### config.mk
export PLATFORM = asap7
export DESIGN_NAME = alu_share_arb
export DESIGN_NICKNAME = d
export VERILOG_FILES = /design/src/rtl/alu_share_arb.sv
export SDC_FILE = /design/constraint.sdc
export NUM_CORES = 1
export LEC_CHECK = 0
export ABC_AREA = 0
export BUFFER_PORTS_ARGS = -buffer_cell BUFx2_ASAP7_75t_R
export CORE_MARGIN = 3
export CORE_UTILIZATION = 35
export CORNER = TC
export DETAILED_ROUTE_END_ITERATION = 10
export PLACE_DENSITY = 0.69
export SYNTH_ARGS = -nofsm -noshare
export SYNTH_HDL_FRONTEND = slang
export SYNTH_SLANG_ARGS = --single-unit
export TNS_END_PERCENT = 20
### constraint.sdc
# times in ps, capacitances in fF
create_clock -name clk -period 900 [get_ports clk]
set_clock_uncertainty 15 [all_clocks]
set_input_delay 180 -clock clk [delete_from_list [all_inputs] [get_ports clk]]
set_output_delay 180 -clock clk [all_outputs]
set_load 2 [all_outputs]
### src/rtl/alu_share_arb.sv
`default_nettype none
// ============================================================================
// Module   : alu_share_arb
// Purpose  : Shares one 16-bit combinational ALU between two requesters with
//            round-robin arbitration. The granted requester's operands and
//            opcode drive the ALU in the grant cycle, and the ALU result and
//            flags are captured into a one-entry valid/ready output register
//            tagged with the requester id. Illegal opcodes are accepted but
//            trapped: the ALU sees a defined opcode and the response carries
//            a fixed result with an error bit.
// Ports    : clk, rst_n                  - clock, async active-low reset
//            req_valid/req_ready [1:0]   - per-requester handshake
//            req{0,1}_a/_b/_op           - requester operands and opcode
//            alu_a/alu_b/alu_sigs        - to the shared ALU (0 when idle)
//            alu_d, alu_vl/vh/z/n        - from the shared ALU
//            rsp_valid/rsp_ready         - response handshake
//            rsp_id/data/flags/err       - registered response
//            busy_cnt                    - saturating stall-cycle counter
// Revision : 1.0 - initial release
// ============================================================================
module alu_share_arb #(
    parameter int W   = 16,
    parameter int OPW = 4
) (
    input  logic           clk,
    input  logic           rst_n,
    input  logic [1:0]     req_valid,
    output logic [1:0]     req_ready,
    input  logic [W-1:0]   req0_a,
    input  logic [W-1:0]   req0_b,
    input  logic [OPW-1:0] req0_op,
    input  logic [W-1:0]   req1_a,
    input  logic [W-1:0]   req1_b,
    input  logic [OPW-1:0] req1_op,
    output logic [W-1:0]   alu_a,
    output logic [W-1:0]   alu_b,
    output logic [OPW-1:0] alu_sigs,
    input  logic [W-1:0]   alu_d,
    input  logic           alu_vl,
    input  logic           alu_vh,
    input  logic           alu_z,
    input  logic           alu_n,
    output logic           rsp_valid,
    input  logic           rsp_ready,
    output logic           rsp_id,
    output logic [W-1:0]   rsp_data,
    output logic [3:0]     rsp_flags,
    output logic           rsp_err,
    output logic [7:0]     busy_cnt
);

    localparam logic [OPW-1:0] c_op_xor    = OPW'(4'b0000);
    localparam logic [OPW-1:0] c_op_add    = OPW'(4'b0100);
    localparam logic [OPW-1:0] c_op_sub    = OPW'(4'b0101);
    localparam logic [OPW-1:0] c_op_paddsb = OPW'(4'b0110);
    localparam logic [OPW-1:0] c_op_nand   = OPW'(4'b1000);

    // Trapped result: zero data with only the Z flag set.
    localparam logic [3:0]     c_err_flags = 4'b0001;

    function automatic logic is_legal(input logic [OPW-1:0] op);
        return (op == c_op_xor) || (op == c_op_add) || (op == c_op_sub) ||
               (op == c_op_paddsb) || (op == c_op_nand);
    endfunction

    logic           r_rsp_valid;
    logic           r_rsp_id;
    logic [W-1:0]   r_rsp_data;
    logic [3:0]     r_rsp_flags;
    logic           r_rsp_err;
    logic [7:0]     r_busy_cnt;
    logic           r_ptr;          // requester that wins a tie

    logic           w_can_accept;
    logic           w_gnt;
    logic           w_gnt_id;
    logic           w_legal;
    logic [W-1:0]   w_a;
    logic [W-1:0]   w_b;
    logic [OPW-1:0] w_op;

    always_comb begin
        // A refill may coincide with the drain of the held result.
        w_can_accept = !r_rsp_valid || rsp_ready;
        w_gnt        = 1'b0;
        w_gnt_id     = 1'b0;
        // rst_n gates the grant so req_ready is low for the whole reset pulse,
        // including the part of the cycle before the next clock edge.
        if (rst_n && w_can_accept) begin
            if (req_valid == 2'b11) begin
                w_gnt    = 1'b1;
                w_gnt_id = r_ptr;
            end else if (req_valid[0]) begin
                w_gnt    = 1'b1;
            end else if (req_valid[1]) begin
                w_gnt    = 1'b1;
                w_gnt_id = 1'b1;
            end
        end
        w_a     = w_gnt_id ? req1_a  : req0_a;
        w_b     = w_gnt_id ? req1_b  : req0_b;
        w_op    = w_gnt_id ? req1_op : req0_op;
        w_legal = is_legal(w_op);
    end

    assign req_ready = {w_gnt & w_gnt_id, w_gnt & ~w_gnt_id};
    assign alu_a     = w_gnt ? w_a : '0;
    assign alu_b     = w_gnt ? w_b : '0;
    // Illegal codes are replaced by xor so the ALU input is always defined.
    assign alu_sigs  = (w_gnt && w_legal) ? w_op : c_op_xor;

    always_ff @(posedge clk or negedge rst_n) begin
        if (!rst_n) begin
            r_rsp_valid <= 1'b0;
            r_rsp_id    <= 1'b0;
            r_rsp_data  <= '0;
            r_rsp_flags <= 4'b0000;
            r_rsp_err   <= 1'b0;
            r_busy_cnt  <= 8'h00;
            r_ptr       <= 1'b0;
        end else begin
            if (w_gnt) begin
                r_rsp_valid <= 1'b1;
                r_rsp_id    <= w_gnt_id;
                r_ptr       <= ~w_gnt_id;
                if (w_legal) begin
                    r_rsp_data  <= alu_d;
                    r_rsp_flags <= {alu_vh, alu_vl, alu_n, alu_z};
                    r_rsp_err   <= 1'b0;
                end else begin
                    r_rsp_data  <= '0;
                    r_rsp_flags <= c_err_flags;
                    r_rsp_err   <= 1'b1;
                end
            end else if (r_rsp_valid && rsp_ready) begin
                r_rsp_valid <= 1'b0;
            end

            if ((|req_valid) && !w_gnt && (r_busy_cnt != 8'hFF)) begin
                r_busy_cnt <= r_busy_cnt + 8'd1;
            end
        end
    end

    assign rsp_valid = r_rsp_valid;
    assign rsp_id    = r_rsp_id;
    assign rsp_data  = r_rsp_data;
    assign rsp_flags = r_rsp_flags;
    assign rsp_err   = r_rsp_err;
    assign busy_cnt  = r_busy_cnt;

endmodule
`default_nettype wire
==> results of run 1 <==
[placed cells by master (no fill, tap or decap), types with 2 or more instances in the layout]
| cell type | count |
|---|---|
| BUFx2 | 170 |
| INVx1 | 35 |
| DFFASRHQNx1 | 32 |
| TIEHIx1 | 32 |
| AO22x2 | 27 |
| AO22x1 | 25 |
| AOI21x1 | 8 |
| AND2x2 | 6 |
| NOR2x1 | 6 |
| OA21x2 | 5 |
| NAND2x1 | 5 |
| OAI21x1 | 5 |
| OR4x1 | 5 |
| AND3x1 | 4 |
| AO21x1 | 4 |
| AND3x2 | 3 |
| MAJx2 | 2 |
| BUFx10 | 2 |
| BUFx3 | 2 |
[kinds of logic after synthesis]
group	after synthesis	share of synthesized area, %
other	1	0.151
adder cells (fa/ha/maj)	2	0.905
AND/OR/NAND/NOR	33	11.2
buffers and inverters	50	9.75
AO/OA/AOI/OAI	78	35.1
XOR/XNOR	2	1.16
flip-flops	32	41.8
[Yosys cell counts, types with 2 or more instances]
cell type / count / share of area [%]
NAND2x1: 5 / 1.5
AND3x1: 4 / 1.2
AND3x2: 3 / 1.1
OA21x2: 5 / 1.8
NOR2x1: 6 / 1.8
AND2x2: 6 / 1.8
DFFASRHQNx1: 32 / 42
OAI21x1: 5 / 2.0
AO22x1: 25 / 11
AO21x1: 4 / 1.2
BUFx2: 9 / 2.3
MAJx2: 2 / 0.90
OR4x1: 5 / 1.8
BUFx6f: 2 / 1.0
AO22x2: 27 / 14
AOI21x1: 8 / 3.2
BUFx3: 3 / 0.90
INVx1: 35 / 5.3
[worst max-delay path by stage]
stage,end,slack [ps],cells after the start
after floorplan,alu_sigs[3],358,6
after global placement,alu_a[15],185,8
after detailed placement,alu_a[12],177,8
after CTS,alu_a[15],176,8
after global routing,alu_a[15],155,8
final,alu_a[15],177,8
[power by group through the flow]
stage | clock, uW | combinational, uW | sequential [uW]
2_1_floorplan | 0 | 43.5 | 53.1
3_3_place_gp | 0 | 67.7 | 55.3
3_5_place_dp | 0 | 68.1 | 55.4
4_1_cts | 32.9 | 68.3 | 54.2
5_1_grt | 34.3 | 71.4 | 55.0
6_report | 32.2 | 66.9 | 54.3
[state kept, by name (all words and copies together) (netlist names)]
register   flops
rsp_data      16
rsp_err        1
r_ptr          1
rsp_flags      4
rsp_valid      1
busy_cnt       8
rsp_id         1
[per-stage QoR]
step / hold slack, ps / area (um^2) / setup slack [ps]
4_1_cts: 40.6 / 44.2 / 176
3_5_place_dp: 41.9 / 43.2 / 177
5_1_grt: 42.9 / 44.2 / 155
3_3_place_gp: 41.8 / 43.2 / 185
6_report: 40.5 / 44.2 / 177
2_1_floorplan: 40.2 / 30.4 / 358
[worst reg2reg max path, stage by stage (launching register included)]
cell	delay [ps]
DFFASRHQNx1	80
OA21x2	40
NAND3x2	36
INVx4	42
NAND2x1	28
AND3x2	62
AO22x2	38
[layer usage]
layer / vias up / track usage [%] / part of all wire, %
M5: 0 / 5.21 / 15
M2: 1323 / 8.37 / 25
M4: 94 / 8.50 / 27
M6: 0 / 0 / 0
M3: 237 / 8.32 / 33
M7: - / 0 / 0
M1: 1049 / - / -
[area by class of cell]
| type | instances | area share (%) |
|---|---|---|
| Clock buffer | 8 | 2.15 |
| Multi-Input combinational cell | 115 | 31.7 |
| Inverter | 36 | 3.66 |
| Timing Repair Buffer | 167 | 27.6 |
| Tap cell | 64 | 4.22 |
| Tie cell | 32 | 3.17 |
| Sequential cell | 32 | 27.5 |
==> metrics.cfg, run 1 <==
[outcome]
status = complete, no violations

[final_layout]
fin_nets = 486
final_util_pct = 56.4
final_cells = 454
antenna_cells = 0
syn_to_final_growth_pct = 52.3
n_fill_cell = 439
multiInputGateArea_um2 = 14.0
drive_gt1_share_pct = 57.2
regArea_um2 = 12.1

[cts]
path_clk_slew_ps = 29
cts-buffers-inserted = 5
clock_latency_ps = 50
h-tree-depth = 2
hold_buffers = 0
cts.path.max_buffers = 2
cts.repair.resized = 0
cts_num_sinks = 32
cts_root_buf = BUFx2
cts_setup_buffers = 0
cts_tree = done

[placed_design]
gp_congestion = 0.569
dp.cells = 446
post-dp-hpwl_um = 1010
io_buffers = 165

[power]
comb_power_share_pct = 43.6
p_sw_share_pct = 36.0
p_leak_uw = 0.0320
pwr-share-clk_pct = 21.0
ir_drop_mv = 0.785
p_int_uw = 98.0
switchingPower_uw = 55.3
power_uw = 153
seqPwrFrac_pct = 35.4
power_density_nw_per_um2 = 3470

[floorplanning]
coreArea_um2 = 78.4
initial_core_util_pct = 37.0
die_w_um = 15.1
die-area_um2 = 228
rows = 32
die_h_um = 15.1
io_pins = 166

[critical_path]
reg2reg_slack_ps = 544
startpoint = rst_n
crit_type = input port to primary output
path_cells = BUFx2, OA21x2, NAND3x2, INVx4, NOR2x1, BUFx3, AO22x1, BUFx2
critPathBufInv = 4
critPathTopFamily = buffers and inverters
crit_top_cell = BUFx2
crit_slowest_cell = BUFx2
crit_required_ps = 705
timing.rr.start = rsp_valid$_DFFE_PN0P_
cp-end-kind = primary output
cpPeakStageDelay_ps = 67
worst_r2r_path_depth = 6
critPathLaunchType = input port
arrival_ps = 528
reg2reg_to = rsp_data[3]$_DFFE_PN0P_
crit_fanout = 43

[route]
wl_m3_um = 380
avgViaCountPerCell = 5.95
dr.pass1.iters = 3
dr.first_iter.drc_count = 62
drt-total-wl_um = 1150
vias = 2703
wl_m4_um = 316
post_drt_wl_per_cell_um = 2.54
final_antenna_net_count = 0
route.detailed.drc = 0
m2Wirelength_um = 282

[min_path]
min_path_type = flip-flop to flip-flop
hold_start = rsp_flags[0]$_DFFE_PN0P_
holdPathStages = 1
hold_end = rsp_flags[0]$_DFFE_PN0P_

[synthesis]
synth_cells = 198
yosysUniqueCellTypes = 30
yosys_warnings = 1
syn_area_um2 = 29.0
synthFlopType = DFFASRHQNx1
ys_ff_latch = 32
seq_area_frac_synth_pct = 41.8
ys_async_sr_fraction_pct = 100
synth.avg_cell_area_um2 = 0.147

[sta]
max_slew_margin_pct = 54.1
hold_violations = 0
rsz0062_at_grt = no
max_freq_ghz = 1.38
final.setup.tns_ps = 0
finalSetupViolations = 0
fin_crit_sh_pct = 80.3
fin_crit_ps = 723
tightest_slew_ps = 147
drv_slew = 0

[grt]
grt_first_pass_wirelength_um = 1640
grt_max_degree = 44
overflow = 0
grt_pass1_vias = 2701
grt_use_total_pct = 5.92

[flow_run]
drv_cap = 0

Note: power is estimated with default switching activity, not from simulation.
==> run 2: changes to the inputs <==
--- a/config.mk
+++ b/config.mk
@@ -5,13 +5,13 @@
 export SDC_FILE = /design/constraint.sdc
 export NUM_CORES = 1
 export LEC_CHECK = 0
-export ABC_AREA = 0
+export ABC_AREA = 1
 export BUFFER_PORTS_ARGS = -buffer_cell BUFx2_ASAP7_75t_R
 export CORE_MARGIN = 3
 export CORE_UTILIZATION = 35
 export CORNER = TC
 export DETAILED_ROUTE_END_ITERATION = 10
-export PLACE_DENSITY = 0.69
+export PLACE_DENSITY = 0.7
 export SYNTH_ARGS = -nofsm -noshare
 export SYNTH_HDL_FRONTEND = slang
 export SYNTH_SLANG_ARGS = --single-unit
==> constraint.sdc (replaced) <==
# times in ps, capacitances in fF
create_clock -name clk -period 620 [get_ports clk]
set_clock_uncertainty 15 [all_clocks]
set_input_delay 124 -clock clk [delete_from_list [all_inputs] [get_ports clk]]
set_output_delay 124 -clock clk [all_outputs]
set_load 2 [all_outputs]
==> metrics.cfg, run 2 <==
[power]
p_int_uw = 137
ir_drop_mv = 2.08
pwr-share-clk_pct = 17.6
power_density_nw_per_um2 = 4880
power_uw = 231
seqPwrFrac_pct = 32.1
p_sw_share_pct = 40.7
p_leak_uw = 0.0334
switchingPower_uw = 94.1
comb_power_share_pct = 50.3

[synthesis]
yosysTopAreaCell = DFFASRHQNx1
yosys_warnings = 1
synth_top_area_share_pct = 38.2
synth_commonest_cells = INVx1 (63), OAI21x1 (44), AO32x1 (32), DFFASRHQNx1 (32), NAND2x1 (30)
synth_most_common_cell = INVx1
synthFlopType = DFFASRHQNx1
syn_area_um2 = 31.8
seq_area_frac_synth_pct = 38.2
synth_cells = 256
synthTopCellsByArea = DFFASRHQNx1 (38%), OAI21x1 (16%), AO32x1 (12%)
yosysUniqueCellTypes = 18
ys_ff_latch = 32
ys_async_sr_fraction_pct = 100
synth.avg_cell_area_um2 = 0.124

[sta]
whs_ps = 40.0
max_slew_margin_pct = 62.0
max_freq_ghz = 1.76
rsz0062_at_grt = no
hold_violations = 0
tightest_slew_ps = 122
drv_slew = 0
final.setup.tns_ps = 0
fin_crit_ps = 567
fin_crit_sh_pct = 91.5
finalSetupViolations = 0

[final_layout]
final_common_cell = BUFx2
antenna_cells = 0
largest_reg_flops = 16
fin_nets = 548
drive_gt1_share_pct = 41.6
final_cell_mix = BUFx2 (170), INVx1 (63), OAI21x1 (44)
syn_to_final_growth_pct = 48.8
final_util_pct = 54.2

[floorplanning]
io_pins = 166
rows = 34
die_w_um = 15.5
die-area_um2 = 241
initial_core_util_pct = 36.4
die_h_um = 15.5
coreArea_um2 = 87.2

[critical_path]
crit_type = input port to primary output
cp_num_cells = 9
worst_r2r_path_depth = 8
crit_required_ps = 481
critPathBufInv = 3
crit_slowest_cell = OAI21x1
path_cells = BUFx2, OAI21x1, INVx2, NAND2x1, OAI21x1, NOR2x1, OAI21x1, NOR2x1, BUFx2
critPathLaunchType = input port
crit_fanout = 12
critPathTopFamily = compound AO/OA/AOI/OAI gates
cpPeakStageDelay_ps = 63
crit_top_cell = OAI21x1
cp-end-kind = primary output
arrival_ps = 428

[cts]
cts_root_buf = BUFx2
cts.path.max_buffers = 2
h-tree-depth = 2
cts_tree = done
cts_num_sinks = 32
path_clk_slew_ps = 29
cts_setup_buffers = 0
cts.repair.resized = 0
clock_latency_ps = 51
hold_buffers = 0
cts-buffers-inserted = 5

[route]
dr.pass1.iters = 4
dr.first_iter.drc_count = 71
wl_m4_um = 228
post_drt_wl_per_cell_um = 2.32
wl_m3_um = 444
avgViaCountPerCell = 5.99
final_antenna_net_count = 0
drt-total-wl_um = 1210
m2Wirelength_um = 302
vias = 3117
route.detailed.drc = 0

[flow_run]
drv_cap = 0

[grt]
grt_pass1_vias = 3073
grt_max_degree = 36
grt_use_total_pct = 5.83
overflow = 0
grt_first_pass_wirelength_um = 1750

[placed_design]
io_buffers = 165
post-dp-hpwl_um = 1060
gp_congestion = 0.552

[min_path]
min_path_type = flip-flop to flip-flop
holdPathStages = 1

[outcome]
status = complete, no violations

[run 2: cells by family (layout without fill, tap and decap cells)]
family	Yosys count	after routing	share of synthesized area, %
other	1	32	0.138
and+or+nand+nor	52	52	14.6
xor gates and xnor gates	6	6	3.03
buffers and inverters	79	244	12.7
AOI/OAI and AO/OA	86	86	31.4
DFF	32	32	38.2
[run 2: final cells by class]
cell class              count  area, um^2
clock buffers               7       0.714
tie cells                  32        1.40
well taps                  68        1.98
flip-flops and latches     32        12.1
fillers                   509        39.9
repair buffers            171        12.6
multi-input cells         144        15.6
inverters                  65        2.87
clock inverters             1      0.0729
[run 2: metal layers]
layer	share of wire, %	vias to the layer above	track usage, %
M4	19	129	5.59
M2	25	1517	8.63
M1	-	1199	-
M3	37	266	9.27
M7	0	-	0
M6	0	2	0
M5	19	4	6.12
[run 2: stage by stage]
step | worst slack, ps | instances | area, um^2
final | 53.0 | 520 | 47.3
after global placement | 59.6 | 512 | 46.5
after floorplan | 119 | 287 | 33.1
after global routing | 36.8 | 520 | 47.3
after CTS | 51.3 | 520 | 47.3
after detailed placement | 52.5 | 512 | 46.5
[run 2: path summary, 6_finish.rpt]
kind / from / endpoint / slack [ps]
max: rst_n / alu_sigs[1] / 53
min: busy_cnt[4]$_DFFE_PN0P_ / busy_cnt[4]$_DFFE_PN0P_ / 40
max reg2reg: rsp_valid$_DFFE_PN0P_ / rsp_data[6]$_DFFE_PN0P_ / 195
min reg2reg: busy_cnt[4]$_DFFE_PN0P_ / busy_cnt[4]$_DFFE_PN0P_ / 40
max in group asynchronous: rst_n / r_ptr$_DFFE_PN0P_ / 473
min in group asynchronous: rst_n / rsp_data[0]$_DFFE_PN0P_ / 88
[run 2: power groups by stage]
stage,logic [uW],clock network (uW),registers [uW]
floorplan,77.6,0,75.2
global route,124,43.5,75.2
global placement,117,0,75.7
CTS,119,41.7,74.4
finish,116,40.6,74.2
detailed placement,118,0,76.1
[run 2: worst register-to-register path: cells and delay by family (launching register included)]
| family | cells | stage delay (ps) |
|---|---|---|
| buf+inv | 2 | 94 |
| flops | 1 | 76 |
| compound gates | 5 | 173 |
| simple gates | 1 | 47 |
==> run 3: changes to the inputs <==
==> constraint.sdc (replaced) <==
# times in ps, capacitances in fF
create_clock -name clk -period 470 [get_ports clk]
set_clock_uncertainty 15 [all_clocks]
set_input_delay 94 -clock clk [delete_from_list [all_inputs] [get_ports clk]]
set_output_delay 94 -clock clk [all_outputs]
set_load 2 [all_outputs]
==> metrics.cfg, run 3 (same netlist as run 2, synthesis figures left out) <==
[cts]
hold_buffers = 0
cts.path.max_buffers = 2
cts_root_buf = BUFx2
h-tree-depth = 2
cts_num_sinks = 32
cts_tree = done
cts-buffers-inserted = 5
clock_latency_ps = 52
path_clk_slew_ps = 31

[outcome]
status = complete, no violations

[critical_path]
worst_r2r_path_depth = 8
cp-end-kind = primary output
startpoint = rsp_valid$_DFFE_PN0P_
crit_required_ps = 361
reg2reg_to = busy_cnt[1]$_DFFE_PN0P_
arrival_ps = 346
path_cells = OAI21x1, NOR2x2, INVx2, NOR2x1, BUFx3, AO32x1, BUFx2
critPathLaunchType = flip-flop
cp-endpoint = alu_a[3]
reg2reg_slack_ps = 98
crit_type = flip-flop to primary output
crit_slowest_cell = DFFASRHQNx1
crit_fanout = 34
cpPeakStageDelay_ps = 75
timing.rr.start = rsp_valid$_DFFE_PN0P_

[sta]
setup_ws_ps = 15.4
final.setup.tns_ps = 0
finalSetupViolations = 0
max_freq_ghz = 2.20
whs_ps = 35.0
fin_crit_ps = 455
max_slew_margin_pct = 69.3
drv_slew = 0
tightest_slew_ps = 98.3
fin_crit_sh_pct = 96.7
hold_violations = 0

[placed_design]
post-dp-hpwl_um = 1070
io_buffers = 165
gp_congestion = 0.537
dpl-instance-area_um2 = 46.8
place_ws_ps = 28.0

[grt]
overflow = 0
grt_use_total_pct = 5.95
grt_max_degree = 35
grt_pass1_vias = 3124
grt_first_pass_wirelength_um = 1790

[floorplanning]
initial_core_util_pct = 36.4
die_h_um = 15.5
die_w_um = 15.5
io_pins = 166
die-area_um2 = 241
coreArea_um2 = 87.2
rows = 34

[route]
wl_m3_um = 463
avgViaCountPerCell = 5.97
final_antenna_net_count = 0
vias = 3160
wl_m4_um = 219
post_drt_wl_per_cell_um = 2.35
drt-total-wl_um = 1240
dr.pass1.iters = 3
dr.first_iter.drc_count = 49
route.detailed.drc = 0
m2Wirelength_um = 321

[final_layout]
multiInputGateArea_um2 = 15.7
antenna_cells = 0
regArea_um2 = 12.1
final_cell_mix = BUFx2 (171), INVx1 (63), OAI21x1 (44)
drive_gt1_share_pct = 43.4
n_fill_cell = 548
syn_to_final_growth_pct = 51.6
fin_nets = 557
largest_reg_flops = 16
finish.instance_area_um2 = 48.2
final_common_cell = BUFx2

[power]
ir_drop_mv = 2.46
power_uw = 305
p_leak_uw = 0.0344
power_density_nw_per_um2 = 6340

[min_path]
min_path_type = input port to flip-flop
hold_start = rsp_ready

[flow_run]
drv_cap = 0

## run 3: repair_timing
| action | CTS | global route |
|---|---|---|
| setup buffers | 0 | 6 |
| pin swaps | 1 | 2 |
| endpoints found under the setup margin | 36 | 36 |
| gates resized for setup | 0 | 3 |
| cloned | 0 | 0 |
## run 3: critical path: cells and delay by family (launching register included)
kind / cells / cell delay, ps
buf+inv: 3 / 80
compound gates: 2 / 86
simple gates: 2 / 43
flops: 1 / 75
## run 3: worst min path at each step
stage / end / depth (start not counted)
after floorplan: busy_cnt[4]$_DFFE_PN0P_ / 1
after global placement: busy_cnt[4]$_DFFE_PN0P_ / 1
after detailed placement: busy_cnt[4]$_DFFE_PN0P_ / 1
after CTS: rsp_valid$_DFFE_PN0P_ / 2
after global routing: rsp_valid$_DFFE_PN0P_ / 2
final: rsp_valid$_DFFE_PN0P_ / 2
## run 3: layout make-up
class	count	area share, %
timing repair buffer	180	27.7
sequential	32	25.2
multi-input combinational	144	32.7
inverter	65	5.96
clock buffer	7	1.27
tap	68	4.12
tie	32	2.91
clock inverter	1	0.182
## run 3: power breakdown
group	leakage (uW)	switching (uW)	internal (uW)	total, uW
Clock	0.000750	29.1	21.0	50.1
Sequential	0.00518	11.0	87.1	98.1
Combinational	0.0285	87.0	70.2	157
Total	0.0344	127	178	305
## run 3: per-layer routing
layer  share of wire (%)  global-route usage (%)  up-vias
M1                     -                       -     1217
M2                    26                    9.09     1558
M3                    37                    9.49      255
M4                    18                    5.45      126
M5                    19                    6.15        2
M6                     0                       0        2
M7                     0                       0        -
## run 3: stage by stage
stage               util [%]  cells
finish                  55.2    529
global route            55.2    529
CTS                     54.4    523
detailed placement      53.6    515
global placement        53.6    515
floorplan                  -    287
